This run uses the IHP SG13G2 PDK with a modified .lib file. The gates' delay, capacitance and power values were changed, so the results differ from those of the original IHP SG13G2. The other PDK files (.lef, .gds, wire RC) are unchanged.

<file path="src/rtl/unified_mem_arbiter.sv">
// Arbitrates one single-ported memory between the fetch port and the data port.
// Data has fixed priority; each access is a req/ready transaction with a timeout guard.
module unified_mem_arbiter #(
  parameter int ADDR_W  = 32,
  parameter int DATA_W  = 32,
  parameter int TIMEOUT = 15
) (
  input  logic              clk,
  input  logic              rst,
  input  logic              if_req,
  input  logic [ADDR_W-1:0] if_addr,
  output logic [DATA_W-1:0] if_rdata,
  output logic              if_ack,
  input  logic              d_req,
  input  logic              d_we,
  input  logic [ADDR_W-1:0] d_addr,
  input  logic [DATA_W-1:0] d_wdata,
  output logic [DATA_W-1:0] d_rdata,
  output logic              d_ack,
  output logic              mem_req,
  output logic              mem_we,
  output logic [ADDR_W-1:0] mem_addr,
  output logic [DATA_W-1:0] mem_wdata,
  input  logic [DATA_W-1:0] mem_rdata,
  input  logic              mem_ready,
  output logic              stall_if,
  output logic              stall_mem,
  output logic              timeout_err
);

  localparam int CNT_W = $clog2(TIMEOUT + 1);

  typedef enum logic [1:0] {
    IDLE    = 2'd0,
    GRANT_I = 2'd1,
    GRANT_D = 2'd2
  } state_t;

  state_t            r_state, w_state;
  logic [CNT_W-1:0]  r_cnt, w_cnt, w_cnt_inc;
  logic [DATA_W-1:0] r_if_rdata, w_if_rdata, r_d_rdata, w_d_rdata;
  logic              r_if_ack, w_if_ack, r_d_ack, w_d_ack;
  logic              r_mem_req, w_mem_req, r_mem_we, w_mem_we;
  logic [ADDR_W-1:0] r_mem_addr, w_mem_addr;
  logic [DATA_W-1:0] r_mem_wdata, w_mem_wdata;
  logic              r_err, w_err;

  assign w_cnt_inc = r_cnt + CNT_W'(1);

  // State and registered outputs
  always_ff @(posedge clk or negedge rst) begin
    if (!rst) begin
      r_state     <= IDLE;
      r_cnt       <= '0;
      r_if_rdata  <= '0;
      r_d_rdata   <= '0;
      r_if_ack    <= 1'b0;
      r_d_ack     <= 1'b0;
      r_mem_req   <= 1'b0;
      r_mem_we    <= 1'b0;
      r_mem_addr  <= '0;
      r_mem_wdata <= '0;
      r_err       <= 1'b0;
    end else begin
      r_state     <= w_state;
      r_cnt       <= w_cnt;
      r_if_rdata  <= w_if_rdata;
      r_d_rdata   <= w_d_rdata;
      r_if_ack    <= w_if_ack;
      r_d_ack     <= w_d_ack;
      r_mem_req   <= w_mem_req;
      r_mem_we    <= w_mem_we;
      r_mem_addr  <= w_mem_addr;
      r_mem_wdata <= w_mem_wdata;
      r_err       <= w_err;
    end
  end

  // Next-state and next-output logic; acks are single-cycle pulses by default
  always_comb begin
    w_state     = r_state;
    w_cnt       = r_cnt;
    w_if_rdata  = r_if_rdata;
    w_d_rdata   = r_d_rdata;
    w_if_ack    = 1'b0;
    w_d_ack     = 1'b0;
    w_mem_req   = r_mem_req;
    w_mem_we    = r_mem_we;
    w_mem_addr  = r_mem_addr;
    w_mem_wdata = r_mem_wdata;
    w_err       = r_err;
    case (r_state)
      IDLE: begin
        // A port still showing its ack is the requester that has not yet dropped req
        if (d_req && !r_d_ack) begin
          w_state     = GRANT_D;
          w_cnt       = '0;
          w_mem_req   = 1'b1;
          w_mem_we    = d_we;
          w_mem_addr  = d_addr;
          w_mem_wdata = d_wdata;
        end else if (if_req && !r_if_ack) begin
          w_state     = GRANT_I;
          w_cnt       = '0;
          w_mem_req   = 1'b1;
          w_mem_we    = 1'b0;
          w_mem_addr  = if_addr;
          w_mem_wdata = '0;
        end else begin
          w_state = IDLE;
        end
      end
      GRANT_I, GRANT_D: begin
        w_cnt = w_cnt_inc;
        if (mem_ready) begin
          w_state   = IDLE;
          w_mem_req = 1'b0;
          if (r_state == GRANT_I) begin
            w_if_ack   = 1'b1;
            w_if_rdata = mem_rdata;
          end else begin
            w_d_ack = 1'b1;
            if (!r_mem_we) begin
              w_d_rdata = mem_rdata;
            end else begin
              w_d_rdata = r_d_rdata;
            end
          end
        end else if (w_cnt_inc == CNT_W'(TIMEOUT)) begin
          w_state   = IDLE;
          w_mem_req = 1'b0;
          w_err     = 1'b1;
          if (r_state == GRANT_I) begin
            w_if_ack   = 1'b1;
            w_if_rdata = '0;
          end else begin
            w_d_ack   = 1'b1;
            w_d_rdata = '0;
          end
        end else begin
          w_state = r_state;
        end
      end
      default: begin
        w_state   = IDLE;
        w_mem_req = 1'b0;
      end
    endcase
  end

  assign if_rdata    = r_if_rdata;
  assign if_ack      = r_if_ack;
  assign d_rdata     = r_d_rdata;
  assign d_ack       = r_d_ack;
  assign mem_req     = r_mem_req;
  assign mem_we      = r_mem_we;
  assign mem_addr    = r_mem_addr;
  assign mem_wdata   = r_mem_wdata;
  assign timeout_err = r_err;
  assign stall_if    = if_req & ~r_if_ack;
  assign stall_mem   = d_req & ~r_d_ack;

endmodule
</file>
<file path="config.mk">
export PLATFORM = ihp-sg13g2
export DESIGN_NAME = unified_mem_arbiter
export DESIGN_NICKNAME = d
export VERILOG_FILES = /design/src/rtl/unified_mem_arbiter.sv
export SDC_FILE = /design/constraint.sdc
export NUM_CORES = 1
export LEC_CHECK = 0
export ABC_AREA = 1
export BUFFER_PORTS_ARGS = -buffer_cell sg13g2_buf_2
export CAP_MARGIN = 10
export CORE_MARGIN = 30
export CORE_UTILIZATION = 45
export CTS_CLUSTER_DIAMETER = 50
export DETAILED_ROUTE_END_ITERATION = 12
export LIB_FILES = /design/modified/sg13g2_stdcell_typ_1p20V_25C.lib
export PLACE_DENSITY = 0.76
export SYNTH_ARGS = -nofsm -noshare
export SYNTH_HDL_FRONTEND = slang
export SYNTH_SLANG_ARGS = --single-unit
</file>
<file path="constraint.sdc">
create_clock -name clk -period 0.8 [get_ports clk]
set_input_delay 0.08 -clock clk [delete_from_list [all_inputs] [get_ports clk]]
set_output_delay 0.08 -clock clk [all_outputs]
set_load 0.01 [all_outputs]
</file>
<file path="ihp-sg13g2_excerpts/config.mk">
# Excerpt of ihp-sg13g2/config.mk
# A value set with ?= is a default, which the design's own settings replace.
export DONT_USE_CELLS += \
sg13g2_lgcp_1 \
sg13g2_sighold \
sg13g2_slgcp_1 \
sg13g2_dfrbp_2
export CORE_MARGIN ?= 17.5
export PLACE_DENSITY ?= 0.65
export MIN_ROUTING_LAYER    ?= Metal2
export MAX_ROUTING_LAYER    ?= Metal5
</file>
<file path="ihp-sg13g2_excerpts/tech.lef">
# Excerpt of ihp-sg13g2/lef/sg13g2_tech.lef
LAYER Metal2
  TYPE ROUTING ;
  DIRECTION VERTICAL ;
  PITCH 0.48 ;
  WIDTH 0.20 ;
END Metal2
LAYER Metal3
  TYPE ROUTING ;
  DIRECTION HORIZONTAL ;
  PITCH 0.42 ;
  WIDTH 0.20 ;
END Metal3
LAYER Metal4
  TYPE ROUTING ;
  DIRECTION VERTICAL ;
  PITCH 0.48 ;
  WIDTH 0.20 ;
END Metal4
LAYER Metal5
  TYPE ROUTING ;
  DIRECTION HORIZONTAL ;
  PITCH 0.42 ;
  WIDTH 0.20 ;
END Metal5
# Excerpt of ihp-sg13g2/lef/sg13g2_stdcell.lef
SITE CoreSite
  CLASS CORE ;
  SIZE 0.48 BY 3.78 ;
END CoreSite
</file>
<file path="ihp-sg13g2_excerpts/setRC.tcl">
# Excerpt of ihp-sg13g2/setRC.tcl
# Resistance in kohm and capacitance in pF, per um of wire. Final timing uses extracted values instead.
set_layer_rc -layer Metal2 -resistance 2.53519E-03 -capacitance 1.69121E-04
set_layer_rc -layer Metal3 -resistance 1.54329E-03 -capacitance 1.82832E-04
set_layer_rc -layer Metal4 -resistance 6.31424E-04 -capacitance 1.66454E-04
set_layer_rc -layer Metal5 -resistance 6.84051E-04 -capacitance 8.57431E-05
set_wire_rc -signal -resistance 2.07259E-03 -capacitance 1.73072E-04
set_wire_rc -clock -resistance 2.48603E-03 -capacitance 1.44812E-04
</file>
<file path="ihp-sg13g2_excerpts/modified/cells.lib">
/* modified .lib (not the original values) */
/* An excerpt, not the whole library; the values are the modified ones that the flow read. It holds,
   for a selection of cell families, the type with the most instances after synthesis of the first
   run. Some cells of the worst setup path after synthesis of the first run are included. Delay
   tables are given for some arcs of that path, cut to the rows and columns near its slews and
   loads. The other tables are samples, cut to their first index points. Everything else is left
   out. */
/* /design/modified/sg13g2_stdcell_typ_1p20V_25C.lib (modified) */
library (sg13g2_stdcell_typ_1p20V_25C) {
  delay_model : table_lookup;
  capacitive_load_unit (1,pf);
  leakage_power_unit : "1pW";
  time_unit : "1ns";
  voltage_unit : "1V";
  input_threshold_pct_fall : 50;
  input_threshold_pct_rise : 50;
  nom_voltage : 1.2;
  output_threshold_pct_fall : 50;
  output_threshold_pct_rise : 50;
  slew_lower_threshold_pct_fall : 20;
  slew_lower_threshold_pct_rise : 20;
  slew_upper_threshold_pct_fall : 80;
  slew_upper_threshold_pct_rise : 80;
  power_lut_template (POWER_7x7ds1) {
    variable_1 : input_transition_time;
    variable_2 : total_output_net_capacitance;
  }
  lu_table_template (TIMING_DELAY_7x7ds1) {
    variable_1 : input_net_transition;
    variable_2 : total_output_net_capacitance;
  }
  power_lut_template (passive_POWER_7x1ds1) {
    variable_1 : input_transition_time;
  }
  cell (sg13g2_a21oi_1) {
    area : 9.072;
    cell_leakage_power : 185.453;
    pin (Y) {
      direction : "output";
      function : "!((A1*A2)+B1)";
      timing () {
        related_pin : "A1";
        timing_sense : negative_unate;
        timing_type : combinational;
        cell_rise (TIMING_DELAY_7x7ds1) {
          index_1 ("0.0186, 0.0966");
          index_2 ("0.001, 0.0234, 0.039");
          values ( \
            "0.0487866, 0.185851, 0.279485", \
            "0.0755537, 0.219608, 0.313684" \
          );
        }
      }
      internal_power () {
        related_pin : "B1";
        rise_power (POWER_7x7ds1) {
          index_1 ("0.0186, 0.0966");
          index_2 ("0.001, 0.0234");
          values ( \
            "0.00213864, 0.00256534", \
            "0.00208195, 0.00232801" \
          );
        }
      }
    }
    pin (A1) {
      direction : "input";
      capacitance : 0.00256183;
    }
    pin (A2) {
      direction : "input";
      capacitance : 0.00259207;
    }
    pin (B1) {
      direction : "input";
      capacitance : 0.00244655;
    }
  }
  cell (sg13g2_and2_1) {
    area : 9.072;
    cell_leakage_power : 151.371;
    pin (X) {
      direction : "output";
      function : "(A*B)";
      timing () {
        related_pin : "A";
        timing_sense : positive_unate;
        timing_type : combinational;
        cell_rise (TIMING_DELAY_7x7ds1) {
          index_1 ("0.0186, 0.0966, 0.174");
          index_2 ("0.001, 0.0234");
          values ( \
            "0.0483972, 0.0986099", \
            "0.0718957, 0.122819", \
            "0.087316, 0.138842" \
          );
        }
      }
    }
    pin (A) {
      direction : "input";
      capacitance : 0.0022883;
    }
    pin (B) {
      direction : "input";
      capacitance : 0.00228251;
    }
  }
  cell (sg13g2_buf_1) {
    area : 7.2576;
    cell_leakage_power : 112.523;
    pin (X) {
      direction : "output";
      function : "A";
    }
    pin (A) {
      direction : "input";
      capacitance : 0.00239919;
    }
  }
  cell (sg13g2_buf_8) {
    area : 23.5872;
    pin (X) {
      direction : "output";
      function : "A";
      timing () {
        related_pin : "A";
        timing_sense : positive_unate;
        timing_type : combinational;
        cell_rise (TIMING_DELAY_7x7ds1) {
          index_1 ("0.0186, 0.0966");
          index_2 ("0.001, 0.1872");
          values ( \
            "0.0430202, 0.0991075", \
            "0.0721324, 0.129125" \
          );
        }
      }
    }
    pin (A) {
      direction : "input";
      capacitance : 0.00907973;
    }
  }
  cell (sg13g2_dfrbpq_1) {
    area : 48.9888;
    cell_leakage_power : 730.038;
    pin (Q) {
      direction : "output";
      function : "IQ";
      timing () {
        related_pin : "CLK";
        timing_sense : non_unate;
        timing_type : rising_edge;
        cell_rise (TIMING_DELAY_7x7ds1) {
          index_1 ("0.0186, 0.0966");
          index_2 ("0.0234, 0.039");
          values ( \
            "0.192754, 0.230439", \
            "0.225941, 0.263727" \
          );
        }
      }
    }
    pin (CLK) {
      direction : "input";
      capacitance : 0.00326822;
      internal_power () {
        rise_power (passive_POWER_7x1ds1) {
          index_1 ("0.0186, 0.0966");
          values ( \
            "0.0122619, 0.0118332" \
          );
        }
      }
    }
    pin (D) {
      direction : "input";
      capacitance : 0.00167515;
    }
    pin (RESET_B) {
      direction : "input";
      capacitance : 0.00600226;
    }
    ff (IQ,IQN) {
      clear : "RESET_B'";
      clocked_on : "CLK";
      next_state : "D";
    }
  }
  cell (sg13g2_inv_1) {
    area : 5.4432;
    cell_leakage_power : 137.977;
    pin (Y) {
      direction : "output";
      function : "!(A)";
    }
    pin (A) {
      direction : "input";
      capacitance : 0.00321154;
    }
  }
  cell (sg13g2_inv_4) {
    area : 10.8864;
    pin (Y) {
      direction : "output";
      function : "!(A)";
      timing () {
        related_pin : "A";
        timing_sense : negative_unate;
        timing_type : combinational;
        cell_fall (TIMING_DELAY_7x7ds1) {
          index_1 ("0.0186, 0.0966, 0.174");
          index_2 ("0.001, 0.0936");
          values ( \
            "0.0138249, 0.0612972", \
            "0.0271833, 0.100025", \
            "0.0339438, 0.128883" \
          );
        }
      }
    }
    pin (A) {
      direction : "input";
      capacitance : 0.0125676;
    }
  }
  cell (sg13g2_nand2_1) {
    area : 7.2576;
    cell_leakage_power : 155.992;
    pin (Y) {
      direction : "output";
      function : "!(A*B)";
      internal_power () {
        related_pin : "B";
        rise_power (POWER_7x7ds1) {
          index_1 ("0.0186, 0.0966");
          index_2 ("0.001, 0.0234");
          values ( \
            "0.00157288, 0.00169185", \
            "0.00144987, 0.00158208" \
          );
        }
      }
    }
    pin (A) {
      direction : "input";
      capacitance : 0.00360741;
    }
    pin (B) {
      direction : "input";
      capacitance : 0.00372265;
    }
  }
  cell (sg13g2_nand2_2) {
    area : 10.8864;
    pin (Y) {
      direction : "output";
      function : "!(A*B)";
      timing () {
        related_pin : "A";
        timing_sense : negative_unate;
        timing_type : combinational;
        cell_rise (TIMING_DELAY_7x7ds1) {
          index_1 ("0.0186, 0.0966");
          index_2 ("0.001, 0.0468");
          values ( \
            "0.017787, 0.075423", \
            "0.0339056, 0.112536" \
          );
        }
        cell_fall (TIMING_DELAY_7x7ds1) {
          index_1 ("0.0186, 0.0966");
          index_2 ("0.001, 0.0468");
          values ( \
            "0.0241503, 0.111784", \
            "0.0423379, 0.1478" \
          );
        }
      }
    }
    pin (A) {
      direction : "input";
      capacitance : 0.00698952;
    }
    pin (B) {
      direction : "input";
      capacitance : 0.00714141;
    }
  }
  cell (sg13g2_nand3_1) {
    area : 9.072;
    pin (Y) {
      direction : "output";
      function : "!(A*B*C)";
      timing () {
        related_pin : "A";
        timing_sense : negative_unate;
        timing_type : combinational;
        cell_fall (TIMING_DELAY_7x7ds1) {
          index_1 ("0.0186, 0.0966, 0.174");
          index_2 ("0.001, 0.0234, 0.039");
          values ( \
            "0.0382188, 0.156811, 0.237776", \
            "0.0603959, 0.18886, 0.270286", \
            "0.0745009, 0.219526, 0.302563" \
          );
        }
      }
    }
    pin (A) {
      direction : "input";
      capacitance : 0.00359971;
    }
    pin (B) {
      direction : "input";
      capacitance : 0.00376186;
    }
    pin (C) {
      direction : "input";
      capacitance : 0.00372396;
    }
  }
  cell (sg13g2_nor2_1) {
    area : 7.2576;
    cell_leakage_power : 90.3866;
    pin (Y) {
      direction : "output";
      function : "!(A+B)";
    }
    pin (A) {
      direction : "input";
      capacitance : 0.00273661;
    }
    pin (B) {
      direction : "input";
      capacitance : 0.00262715;
    }
  }
  cell (sg13g2_nor2_2) {
    area : 10.8864;
    pin (Y) {
      direction : "output";
      function : "!(A+B)";
      timing () {
        related_pin : "B";
        timing_sense : negative_unate;
        timing_type : combinational;
        cell_rise (TIMING_DELAY_7x7ds1) {
          index_1 ("0.0186, 0.0966, 0.174");
          index_2 ("0.001, 0.0234");
          values ( \
            "0.0354094, 0.113222", \
            "0.0588068, 0.151896", \
            "0.0708464, 0.184239" \
          );
        }
      }
    }
    pin (A) {
      direction : "input";
      capacitance : 0.00522299;
    }
    pin (B) {
      direction : "input";
      capacitance : 0.00504389;
    }
  }
  cell (sg13g2_o21ai_1) {
    area : 9.072;
    cell_leakage_power : 201.358;
    pin (Y) {
      direction : "output";
      function : "!((A1+A2)*B1)";
      timing () {
        related_pin : "A1";
        timing_sense : negative_unate;
        timing_type : combinational;
        cell_rise (TIMING_DELAY_7x7ds1) {
          index_1 ("0.0186, 0.0966, 0.174");
          index_2 ("0.001, 0.0234, 0.039");
          values ( \
            "0.082215, 0.275061, 0.40711", \
            "0.117278, 0.314919, 0.447317", \
            "0.140077, 0.349031, 0.481913" \
          );
        }
      }
    }
    pin (A1) {
      direction : "input";
      capacitance : 0.00286582;
    }
    pin (A2) {
      direction : "input";
      capacitance : 0.00283951;
    }
    pin (B1) {
      direction : "input";
      capacitance : 0.00272819;
    }
  }
  cell (sg13g2_xnor2_1) {
    area : 14.5152;
    cell_leakage_power : 420.697;
    pin (Y) {
      direction : "output";
      function : "!(A^B)";
      timing () {
        related_pin : "A";
        timing_sense : non_unate;
        timing_type : combinational;
        cell_rise (TIMING_DELAY_7x7ds1) {
          index_1 ("0.0186, 0.0966");
          index_2 ("0.001, 0.0234");
          values ( \
            "0.0435169, 0.149132", \
            "0.0655502, 0.174866" \
          );
        }
      }
    }
    pin (A) {
      direction : "input";
      capacitance : 0.0059591;
    }
    pin (B) {
      direction : "input";
      capacitance : 0.00539361;
    }
  }
}
</file>
# results with the modified .lib
* After elaboration in Yosys (flattened, before gate mapping)
Cells that the tools add are included.
** Operators by class
- $add $sub $neg :: 1
- Equal/unequal tests :: 6
- Mux-type cells :: 36
- Bitwise logic cells :: 6
- Reductions and logical operators :: 15
** Operators with widths (count)
- $mux W32 :: 13
- $mux W1 :: 15
- $mux W4 :: 2
- $pmux W4 S2 :: 1
- $mux W2 :: 3
- $ne A3 B3 Y1 const B :: 2
- $reduce_and A2 Y1 :: 3
- $reduce_and A3 Y1 :: 2
- $reduce_bool A2 Y1 :: 3
- $add A4 B1 Y4 const B :: 1
- $eq A4 B4 Y1 const B :: 1
- $not A1 Y1 :: 4
- $pmux W2 S2 :: 1
- $reduce_and A4 Y1 :: 1
- $and A1 B1 Y1 :: 2
- $eq A2 B1 Y1 const B :: 1
- $eq A2 B2 Y1 const B :: 1
- $logic_and A1 B1 Y1 :: 2
- $logic_not A1 Y1 :: 2
- $logic_not A2 Y1 :: 1
- $ne A2 B2 Y1 const B :: 1
- $pmux W1 S2 :: 1
- $reduce_or A2 Y1 :: 1
** Word-level totals
- Flip-flop bits (word level) :: 139
- Input bits :: 134
- Logic and storage cells :: 75

* Logic depth before layout (Yosys ltp)
Gate-level depths: netlist of the first run.
- Depth in word-level cells :: 5
- Depth in mapped cells :: 10
- Mapped depth without buffers :: 7

* Worst setup path before layout of the first run
Ideal clock, no wire load.
- Path type :: reg2reg
- From :: register r_cnt[1]
- To :: register r_d_rdata[10], in the netlist d_rdata[10]
- Library setup time :: 0.103 ns
- Arrival :: 0.717 ns
- Required time :: 0.697 ns
- Path slack :: -0.020 ns
- Stages on the path, launching flop included :: 11
- Buffers on the path :: 3
- Cells stage by stage :: dfrbpq_1 inv_4 nor2_2 nand2_2 nand2_2 buf_8 nand3_1 buf_4 buf_8 nand2_2 nand2_1
** On the way
- Cells in the longest elaborated chain, start to end :: 4
** Ends and longest elaborated chain
- start, declared :: line 40 : logic [CNT_W-1:0] r_cnt, w_cnt, w_cnt_inc;
- start signal, assigned :: line 66 : r_cnt <= w_cnt;
- $add A4 B1 Y4 :: line 48 : assign w_cnt_inc = r_cnt + CNT_W'(1);
- $eq A4 B4 Y1 :: line 129 : end else if (w_cnt_inc == CNT_W'(TIMEOUT)) begin
- $reduce_bool A2 Y1 (no line)
- $reduce_and A4 Y1 (no line)
- end signal, assigned :: line 68 : r_d_rdata <= w_d_rdata;
- end, declared :: line 41 : logic [DATA_W-1:0] r_if_rdata, w_if_rdata, r_d_rdata, w_d_rdata;
No other way between the ends.
A chain may end at the register's enable or synchronous reset.

* Worst setup path in the final report of the first run
- From :: register r_d_ack, in the netlist d_ack
- To :: register r_mem_wdata[3], in the netlist mem_wdata[3]
** On the way
- Cells in the longest elaborated chain, start to end :: 4
** Ends and longest elaborated chain
- start, declared :: line 42 : logic r_if_ack, w_if_ack, r_d_ack, w_d_ack;
- start signal, assigned :: line 70 : r_d_ack <= w_d_ack;
- $logic_not A1 Y1 * :: line 95 : if (d_req && !r_d_ack) begin
- $logic_and A1 B1 Y1 * :: line 95
- $reduce_bool A2 Y1 (no line)
- $reduce_and A2 Y1 (no line)
- end signal, assigned :: line 74 : r_mem_wdata <= w_mem_wdata;
- end, declared :: line 45 : logic [DATA_W-1:0] r_mem_wdata, w_mem_wdata;
Every way passes the cells marked *; elsewhere a longest branch is shown, timed or not.

* Use of the excerpt's cells after synthesis of the first run
** Cells by type
- nand2_1 :: count 200, area 1451.5 um2
- dfrbpq_1 :: count 139, area 6809.4 um2
- a21oi_1 :: count 65, area 589.7 um2
- inv_1 :: count 43, area 234.1 um2
- o21ai_1 :: count 36, area 326.6 um2
- nor2_1 :: count 34, area 246.8 um2
- and2_1 :: count 33, area 299.4 um2
- buf_1 :: count 19, area 137.9 um2
- nand2_2 :: count 18, area 196.0 um2
- buf_8 :: count 8, area 188.7 um2
- nand3_1 :: count 6, area 54.4 um2
- xnor2_1 :: count 2, area 29.0 um2
- nor2_2 :: count 2, area 21.8 um2
- inv_4 :: count 1, area 10.9 um2
- other types (7) :: count 89, area 896.3 um2
- all cells :: count 695, area 11492.4 um2

* Slew, load and delay along the worst setup path after synthesis of the first run
Ideal clock, no wire load.
** Start of the path
- Path type :: reg2reg
- Clock arrival at the launching flip-flop :: 0.0000 ns
** Arcs
- dfrbpq_1 :: pins CLK->Q, edges rise->rise, input slew 0.0000 ns, fanout 4, output load 0.0244 pF, arc delay 0.1873 ns
- inv_4 :: pins A->Y, edges rise->fall, input slew 0.0933 ns, fanout 2, output load 0.0085 pF, arc delay 0.0324 ns
- nor2_2 :: pins B->Y, edges fall->rise, input slew 0.0215 ns, fanout 2, output load 0.0110 pF, arc delay 0.0714 ns
- nand2_2 :: pins A->Y, edges rise->fall, input slew 0.0752 ns, fanout 4, output load 0.0166 pF, arc delay 0.0716 ns
- nand2_2 :: pins A->Y, edges fall->rise, input slew 0.0600 ns, fanout 1, output load 0.0092 pF, arc delay 0.0387 ns
- buf_8 :: pins A->X, edges rise->rise, input slew 0.0344 ns, fanout 8, output load 0.0301 pF, arc delay 0.0577 ns
- nand3_1 :: pins A->Y, edges rise->fall, input slew 0.0224 ns, fanout 1, output load 0.0038 pF, arc delay 0.0540 ns
- buf_4 :: pins A->X, edges fall->fall, input slew 0.0519 ns, fanout 5, output load 0.0339 pF, arc delay 0.0781 ns
- buf_8 :: pins A->X, edges fall->fall, input slew 0.0317 ns, fanout 10, output load 0.0687 pF, arc delay 0.0718 ns
- nand2_2 :: pins A->Y, edges fall->rise, input slew 0.0318 ns, fanout 1, output load 0.0037 pF, arc delay 0.0241 ns
- nand2_1 :: pins A->Y, edges rise->fall, input slew 0.0239 ns, fanout 1, output load 0.0017 pF, arc delay 0.0301 ns
** At the end point
- Arrival :: 0.7170 ns
- Required time :: 0.6970 ns
- Path slack :: -0.0201 ns

# results with the modified .lib
==> results of run 1 <==
## cell type report
cell class              count  area, sq um
clock buffers              49         1500
clock inverters            11         59.9
fillers                   875         5670
inverters                  46          281
multi-input cells         463         4460
flip-flops and latches    139         6820
repair buffers            520         6510
## cell families (layout without fill, tap and decap cells)
| logic type | after synthesis | in the layout | share of synthesized area |
|---|---|---|---|
| XOR/XNOR | 3 | 3 | 0.00379 |
| AND/OR/NAND/NOR | 359 | 359 | 0.255 |
| flip-flops | 139 | 139 | 0.593 |
| buffers and inverters | 93 | 626 | 0.0692 |
| AO/OA/AOI/OAI | 101 | 101 | 0.0797 |
## per-stage QoR
step / setup WS [ns] / utilization / hold slack, ns / instance area, sq um / setup TNS [ns]
after global routing: -0.217 / 0.776 / -0.0139 / 19600 / -11.40
after CTS: -0.0271 / 0.709 / 0.000616 / 17900 / -0.297
after detailed placement: -0.105 / 0.589 / 0.234 / 14900 / -1.80
after floorplan: 0.00713 / - / 0.164 / 11500 / 0
after global placement: -0.0190 / 0.588 / 0.234 / 14900 / -0.587
final: -0.160 / 0.776 / -0.000187 / 19600 / -5.51
## registers in the layout, summed over array words and instances, names as in the netlist, 2 cells and up
| signal | cells |
|---|---|
| d_rdata | 32 |
| if_rdata | 32 |
| mem_addr | 32 |
| mem_wdata | 32 |
| r_cnt | 4 |
| r_state | 2 |
## worst reg2reg max path, delay by kind of cell, from the launching register on
kind	cells	stage delay, ns
flip-flops	1	0.16
AO/OA/AOI/OAI	1	0.20
AND/OR/NAND/NOR	3	0.17
buffers and inverters	5	0.29
## cells in the mapped netlist
cell,n
buf_2,15
inv_4,1
dfrbpq_1,139
buf_4,5
nand2_1,200
nor2_2,2
a21oi_1,65
buf_8,8
nor2b_1,32
nand2b_1,1
nand4_1,33
inv_2,2
nand2_2,18
and2_1,33
o21ai_1,36
xnor2_1,2
nand3_1,6
xor2_1,1
nor2_1,34
inv_1,43
buf_1,19
## cells in the final DEF, fill, tap and decap left out, drive strengths merged
master / instances
and2: 33
nor2: 36
nand3: 6
nand4: 33
dlygate4sd3: 84
xor2: 1
dfrbpq: 139
nand2: 218
buf: 485
a21oi: 65
nor2b: 32
xnor2: 2
inv: 57
o21ai: 36
nand2b: 1
## worst max-delay path by stage
stage | from | endpoint | slack, ns | cells after the start
floorplan | r_cnt[1] | d_rdata[10] | 0.007 | 10
global placement | r_cnt[1] | if_rdata[9] | -0.02 | 8
detailed placement | r_state[0] | mem_addr[14] | -0.10 | 8
CTS | r_cnt[1] | if_rdata[10] | -0.03 | 10
global route | d_ack | mem_wdata[3] | -0.22 | 9
finish | d_ack | mem_wdata[3] | -0.16 | 9
## per-layer routing
layer   vias to the layer above  GRT usage  wire length (um)
Metal1                     3404          -                 -
Metal2                     3546      0.240             21700
Metal3                      450      0.168             19400
Metal4                       15    0.00145              3700
Metal5                        -          0                85
## where the power goes
group | switching, mW | total [mW] | internal [mW]
clock | 2.83 | 7.73 | 4.90
sequential | 1.47 | 16.7 | 15.3
combinational | 6.44 | 11.8 | 5.39
total | 10.7 | 36.3 | 25.6
## what timing repair did
item                       in CTS  in global routing
setup buffers                  14                 19
setup endpoints to repair     101                113
hold buffers                   73                 11
hold endpoints to repair       75                 17
pin swaps                       7                 30
gates resized for setup        26                223
==> flow_summary.toml, run 1 <==
[status]
status = "finished with violations"
violations = "negative hold slack, max-fanout violations, negative setup slack"

[power_and_ir_drop]
total_leakage_power_nw = 988
vdd_drop_max_uv = 39900
power_mw = 36.3
power_density_nw_per_um2 = 1850

[hold_path]
hp-start = "if_addr[5]"
hold_depth = 3
hold_class = "in2reg"
min_to = "mem_addr[5]"

[placement]
routabilityCongestion = 0.632
dp_hpwl_um = 26300
place_inst = 1055
port_buffers = 268

[worst_setup_path]
r2r-start = "d_ack"
critPathLaunchType = "flip-flop"
reg2regPathDepth = 9
crit_top_cell = "nand2_2"
crit_type = "reg2reg"
cp-end-kind = "flip-flop"
crit_family = "buffers and inverters"
crit_path_max_fanout = 7
arrival_ns = 1.09
crit_buf_inv = 5
path_cells = "inv_2, nand2_2, inv_2, nand2_2, nand2_2, buf_2, buf_8, buf_8, o21ai_1"
cp_slowest_cell = "o21ai_1"
r2r_end = "mem_wdata[3]"
cp.required_ns = 0.93
r2r_setup_slack_ns = -0.16
max_stage_delay_ns = 0.20

[synthesis]
synth_area_leader_cell = "dfrbpq_1"
synthCells = 695
synth_nets = 829
synth.top_cell.area_share = 0.593
synth-seq-cells = 139
yosysWarnings = 1
synth_area_per_cell_sq_um = 16.5
ys_top_cells_by_area = "dfrbpq_1 (59%), nand2_1 (13%), a21oi_1 (5.1%), nand4_1 (3.1%), o21ai_1 (2.8%)"
seq_area_frac_synth = 0.593
synth_cell_types = 21
syn_area_sq_um = 11500

[global_route]
grt_pass1_wl_um = 53200
first_global_vias = 6763
antenna_found_initial = 0
grt.overflow.total = 0
grt_max_degree = 17
grt_use_total = 0.101

[detailed_routing]
vias = 7415
wirelength_um = 45000
drtAntennaViolNets = 0
dr.pass1.iters = 5
first_iter_violations = 593
vias_per_cell = 6.04
routedWlPerCell_um = 36.6
drc = 0

[floorplanning]
die-area_sq_um = 48300
initial_core_util = 0.454
die_h_um = 220
design.core.area_sq_um = 25300
nWellTaps = 0
die_w_um = 220
rows = 42
pin_count = 269

[sta]
final_max_slew_viol_count = 0
period_share = 1.20
whs_ns = -0.000187
slew_headroom = 0.912
clock.fmax_mhz = 1040
hold_viol = 1
worst_slew_pin_slew_ns = 0.219
final.min_clock_period_ns = 0.960
worst_slack_ns = -0.160
rsz0062_at_grt = "yes"
setup_viol = 126
drv_fanout = 1
clock_skew_ns = 0.0115

[flow_run]
drv_cap = 0

[clock_tree]
cts_tree = "built"
clk_path_buf_depth = 3
clk_pin_slew_ns = 0.02
cts.sinks = 139
ctsHtreeMaxLevel = 5
cts-buffers-inserted = 49
insertion_delay_ns = 0.28
cts-root-buf = "buf_8"

[layout]
nets = 1353
num_antenna_cells = 0
final_cells = 1228
synthToLayoutAreaGrowth_pct = 70.8
layout-drive-gt1-share = 0.480
(Power assumes the default switching activity.)
==> inputs of run 2 (changes only) <==
- CTS_CLUSTER_DIAMETER: 50 -> 30
- PLACE_DENSITY: 0.76 -> 0.78
# results with the modified .lib
==> run 2 against run 1 <==
Net effect:
- the flow finishes with violations (max-fanout violations, negative setup slack)
- non-clock buffer count shrank 21
- routed wire length shrank 2.2%
- first-iteration DRC count grew 23%
- critical path type unchanged
==> flow_summary.toml, run 2 (synthesis results as in run 1) <==
[detailed_routing]
dr.pass1.iters = 5
vias = 7313
wl_metal4_um = 3790
drtAntennaViolNets = 0
drc = 0
wl_metal2_um = 21100
routed-wl-metal3_um = 18900
vias_per_cell = 6.06
wirelength_um = 44000
routedWlPerCell_um = 36.4
first_iter_violations = 729

[clock_tree]
clk_path_buf_depth = 3
cts-root-buf = "buf_8"
insertion_delay_ns = 0.28
cts.sinks = 139
clk_pin_slew_ns = 0.02
ctsHtreeMaxLevel = 5
cts-buffers-inserted = 49
cts_tree = "built"

[hold_path]
hold_class = "in2reg"

[sta]
final_max_slew_viol_count = 0
clock.fmax_mhz = 1090
hold_viol = 0
final.min_clock_period_ns = 0.918
fin_setup_tns_ns = -6.32
slew_headroom = 0.909
clock_skew_ns = 0.0120
whs_ns = 0.0148
setup_viol = 128
worst_slack_ns = -0.118
rsz0062_at_grt = "yes"
worst_slew_pin_slew_ns = 0.228
period_share = 1.15
drv_fanout = 1

[worst_setup_path]
arrival_ns = 1.06
r2r_setup_slack_ns = -0.12
crit_path_max_fanout = 7
cp.required_ns = 0.94
critPathLaunchType = "flip-flop"
cp-end-kind = "flip-flop"
crit_type = "reg2reg"

[layout]
final_cells = 1207
fin_util = 0.747
nets = 1332
synthToLayoutAreaGrowth_pct = 64.6
num_antenna_cells = 0
fin_area_sq_um = 18900
mostFrequentLayoutCells = "buf_2 (297), nand2_1 (144), dfrbpq_1 (135)"
layout_commonest_cell = "buf_2"
layout-drive-gt1-share = 0.448
fillers = 928

[power_and_ir_drop]
power_density_nw_per_um2 = 1890
total_leakage_power_nw = 1060
vdd_drop_max_uv = 74600

[global_route]
grt_use_total = 0.106
antenna_found_initial = 0
grt_pass1_wl_um = 55700
grt_max_degree = 17
grt.overflow.total = 0
first_global_vias = 6881

[placement]
dp_hpwl_um = 26600
dpl_cell_area_sq_um = 14900
routabilityCongestion = 0.630
place_inst = 1052
port_buffers = 268

[floorplanning]
die_w_um = 220
initial_core_util = 0.454
pin_count = 269
die_h_um = 220
nWellTaps = 0
rows = 42
die-area_sq_um = 48300
design.core.area_sq_um = 25300

[status]
violations = "max-fanout violations, negative setup slack"
status = "finished with violations"

[flow_run]
drv_cap = 0
run 2: cell count changes in the layout (fill, tap and decap cells not counted), sizes merged:
cell	delta
buf	-2
dlygate4sd3	-19
run 2: worst max-delay path, stage by stage, from the launching register on:
cell      delay [ns]
dfrbpq_2        0.16
nor2_2          0.13
nand2_2         0.10
buf_2           0.09
inv_8           0.04
buf_16          0.06
buf_16          0.05
nand2_2         0.05
o21ai_1         0.10
run 2: layout make-up:
type / instances / area, sq um / share of cell area
Inverter: 46 / 274 / 0.0145
Clock inverter: 11 / 59.9 / 0.00317
Timing Repair Buffer: 499 / 5930 / 0.314
Clock buffer: 49 / 1500 / 0.0795
Sequential cell: 139 / 6820 / 0.360
Multi-Input combinational cell: 463 / 4320 / 0.229
run 2: power breakdown:
part | internal [mW] | switching (mW) | total, mW
Combinational | 4.97 | 6.26 | 11.2
Sequential | 15.3 | 1.45 | 16.7
Clock | 4.91 | 2.92 | 7.83
Total | 25.1 | 10.6 | 35.8
run 2: worst paths after layout:
kind | endpoint | cells after the start | start
worst max-delay path | mem_wdata[6] | 8 | r_state[0]
worst min-delay path | d_rdata[28] | 4 | mem_rdata[28]
worst max register to register | mem_wdata[6] | 8 | r_state[0]
worst min register to register | timeout_err | 1 | timeout_err
max in group asynchronous | mem_addr[15] | 3 | rst
min in group asynchronous | d_rdata[0] | 2 | rst
run 2: per-stage QoR:
stage	power, mW	worst slack (ns)
after detailed placement	24.7	-0.0603
after global placement	24.4	-0.0147
after floorplan	20.1	0.00713
after CTS	33.1	-0.0335
after global routing	37.1	-0.177
final	35.8	-0.118
run 2: repair_timing:
item,4_1_cts,5_1_grt
pin swaps,9,22
setup endpoints to repair,90,139
hold endpoints to repair,70,1
setup buffers,16,20
hold buffers,64,1
resized for setup,40,139
run 2: routing by layer:
layer   GRT usage  share of wire  vias to the layer above
Metal4    0.00326          0.086                       18
Metal3      0.167           0.43                      516
Metal5          0         0.0035                        -
Metal2      0.265           0.48                     3417
Metal1          -              -                     3362
==> inputs of run 3 (changes only) <==
- SKIP_CTS_REPAIR_TIMING: default -> 1
# results with the modified .lib
==> run 3 against run 2 <==
Net effect:
- the run still ends with max-fanout violations, negative setup slack unresolved
- die area unchanged
- global-route usage fell by 1.8 points
- first-iteration DRC count fell by 27%
- sequential cell count did not move
- core utilization decreased by 1.2 points
- register-to-register slack barely moved
- setup slack worse by 0.014 ns
- hold slack got worse by 0.0068 ns
- cell count down 1.8%
- clock skew shrank 0.0048 ns
- combinational power decreased by 7%
- largest cell class unchanged
==> flow_summary.toml, run 3 (synthesis results as in run 1) <==
[status]
status = "finished with violations"
violations = "max-fanout violations, negative setup slack"

[floorplanning]
nWellTaps = 0
rows = 42
die_w_um = 220
die-area_sq_um = 48300
design.core.area_sq_um = 25300
pin_count = 269
initial_core_util = 0.454
die_h_um = 220

[detailed_routing]
wirelength_um = 39300
wl_metal4_um = 1650
wl_metal2_um = 20000
first_iter_violations = 530
vias = 6863
vias_per_cell = 5.79
drtAntennaViolNets = 0
routed-wl-metal3_um = 17600
routedWlPerCell_um = 33.2
drc = 0
dr.pass1.iters = 5

[sta]
drv_fanout = 1
whs_ns = 0.00793
clock_skew_ns = 0.00719
worst_slack_ns = -0.132
clock.fmax_mhz = 1070
slew_headroom = 0.920
final_max_slew_viol_count = 0
hold_viol = 0
period_share = 1.17
worst_slew_pin_slew_ns = 0.201
rsz0062_at_grt = "yes"
setup_viol = 92
final.min_clock_period_ns = 0.932

[layout]
num_antenna_cells = 0
nets = 1310
layout_commonest_cell = "buf_2"
fin_area_sq_um = 18600
fillers = 969
fin_util = 0.736
final-seq-area_sq_um = 6820
mostFrequentLayoutCells = "buf_2 (295), dfrbpq_1 (135), nand2_1 (112)"
final_cells = 1185
synthToLayoutAreaGrowth_pct = 61.9
layout-drive-gt1-share = 0.465
multi_input_area_sq_um = 4350

[placement]
port_buffers = 268
dpl_cell_area_sq_um = 14900
routabilityCongestion = 0.630
place_inst = 1052
dp_hpwl_um = 26600

[worst_setup_path]
crit_buf_inv = 5
crit_path_max_fanout = 8
cp_slowest_cell = "dfrbpq_2"
crit_family = "buffers and inverters"
path_cells = "inv_2, nand2_2, inv_2, nand2_2, nand2_2, buf_8, buf_8, buf_4, o21ai_1"
cp.required_ns = 0.94
crit_top_cell = "nand2_2"
critPathLaunchType = "flip-flop"
crit_type = "reg2reg"
cp-end-kind = "flip-flop"
arrival_ns = 1.07
max_stage_delay_ns = 0.16

[clock_tree]
clk_path_buf_depth = 3
clk_pin_slew_ns = 0.02
cts.sinks = 139
cts-buffers-inserted = 49
ctsHtreeMaxLevel = 5
cts-root-buf = "buf_8"
insertion_delay_ns = 0.28
cts_tree = "built"

[global_route]
grt.overflow.total = 0
grt_use_total = 0.0880
metal2_usage = 0.200
use_metal3 = 0.155
busiest_layer = "Metal2"
grt_pass1_wl_um = 46400
first_global_vias = 6177
grt_max_degree = 17
antenna_found_initial = 0
metal4_usage = 0.000815

[power_and_ir_drop]
total_leakage_power_nw = 1090
power_density_nw_per_um2 = 1870
vdd_drop_max_uv = 18000
power_mw = 34.7

[hold_path]
hold_class = "in2reg"

[flow_run]
drv_cap = 0
## run 3: changes by cell type in the layout (fill, tap and decap cells not counted), sizes merged
cell / delta
buf: -8
dlygate4sd3: -14
## run 3: worst paths after layout
path | startpoint | endpoint | slack, ns | depth (start not counted)
max | d_ack | mem_wdata[13] | -0.13 | 9
min reg2reg | timeout_err | timeout_err | 0.24 | 1
max reg2reg | d_ack | mem_wdata[13] | -0.13 | 9
min in group asynchronous | rst | d_rdata[0] | 0.12 | 2
max in group asynchronous | rst | d_rdata[16] | 0.44 | 3
min | if_addr[16] | mem_addr[16] | 0.008 | 3
## run 3: final cells by class
type,count,area share
clock buffers,49,0.0808
multi-input cells,463,0.234
flip-flops and latches,139,0.366
repair buffers,477,0.301
inverters,46,0.0146
clock inverters,11,0.00322
## run 3: report_power, final
group / total [mW] / internal (mW) / switching, mW
sequential: 16.7 / 15.3 / 1.39
clock: 7.68 / 4.90 / 2.77
combinational: 10.4 / 4.59 / 5.80
total: 34.7 / 24.7 / 9.97
## run 3: worst reg2reg max path: cells and delay by family, from the launching register on
kind,cells,stage delay [ns]
flops,1,0.16
compound gates,1,0.16
simple gates,3,0.17
buf+inv,5,0.29
## run 3: per-layer routing
metal / vias to the layer above / share of wire
Metal5: - / 0.00069
Metal4: 4 / 0.042
Metal3: 261 / 0.45
Metal2: 3289 / 0.51
Metal1: 3309 / -
## run 3: metrics by stage
step	worst slack, ns	TNS (ns)
2_1_floorplan	0.00713	0
3_3_place_gp	-0.0147	-0.227
3_5_place_dp	-0.0603	-1.78
4_1_cts	-0.0763	-2.82
5_1_grt	-0.177	-9.11
6_report	-0.132	-2.47
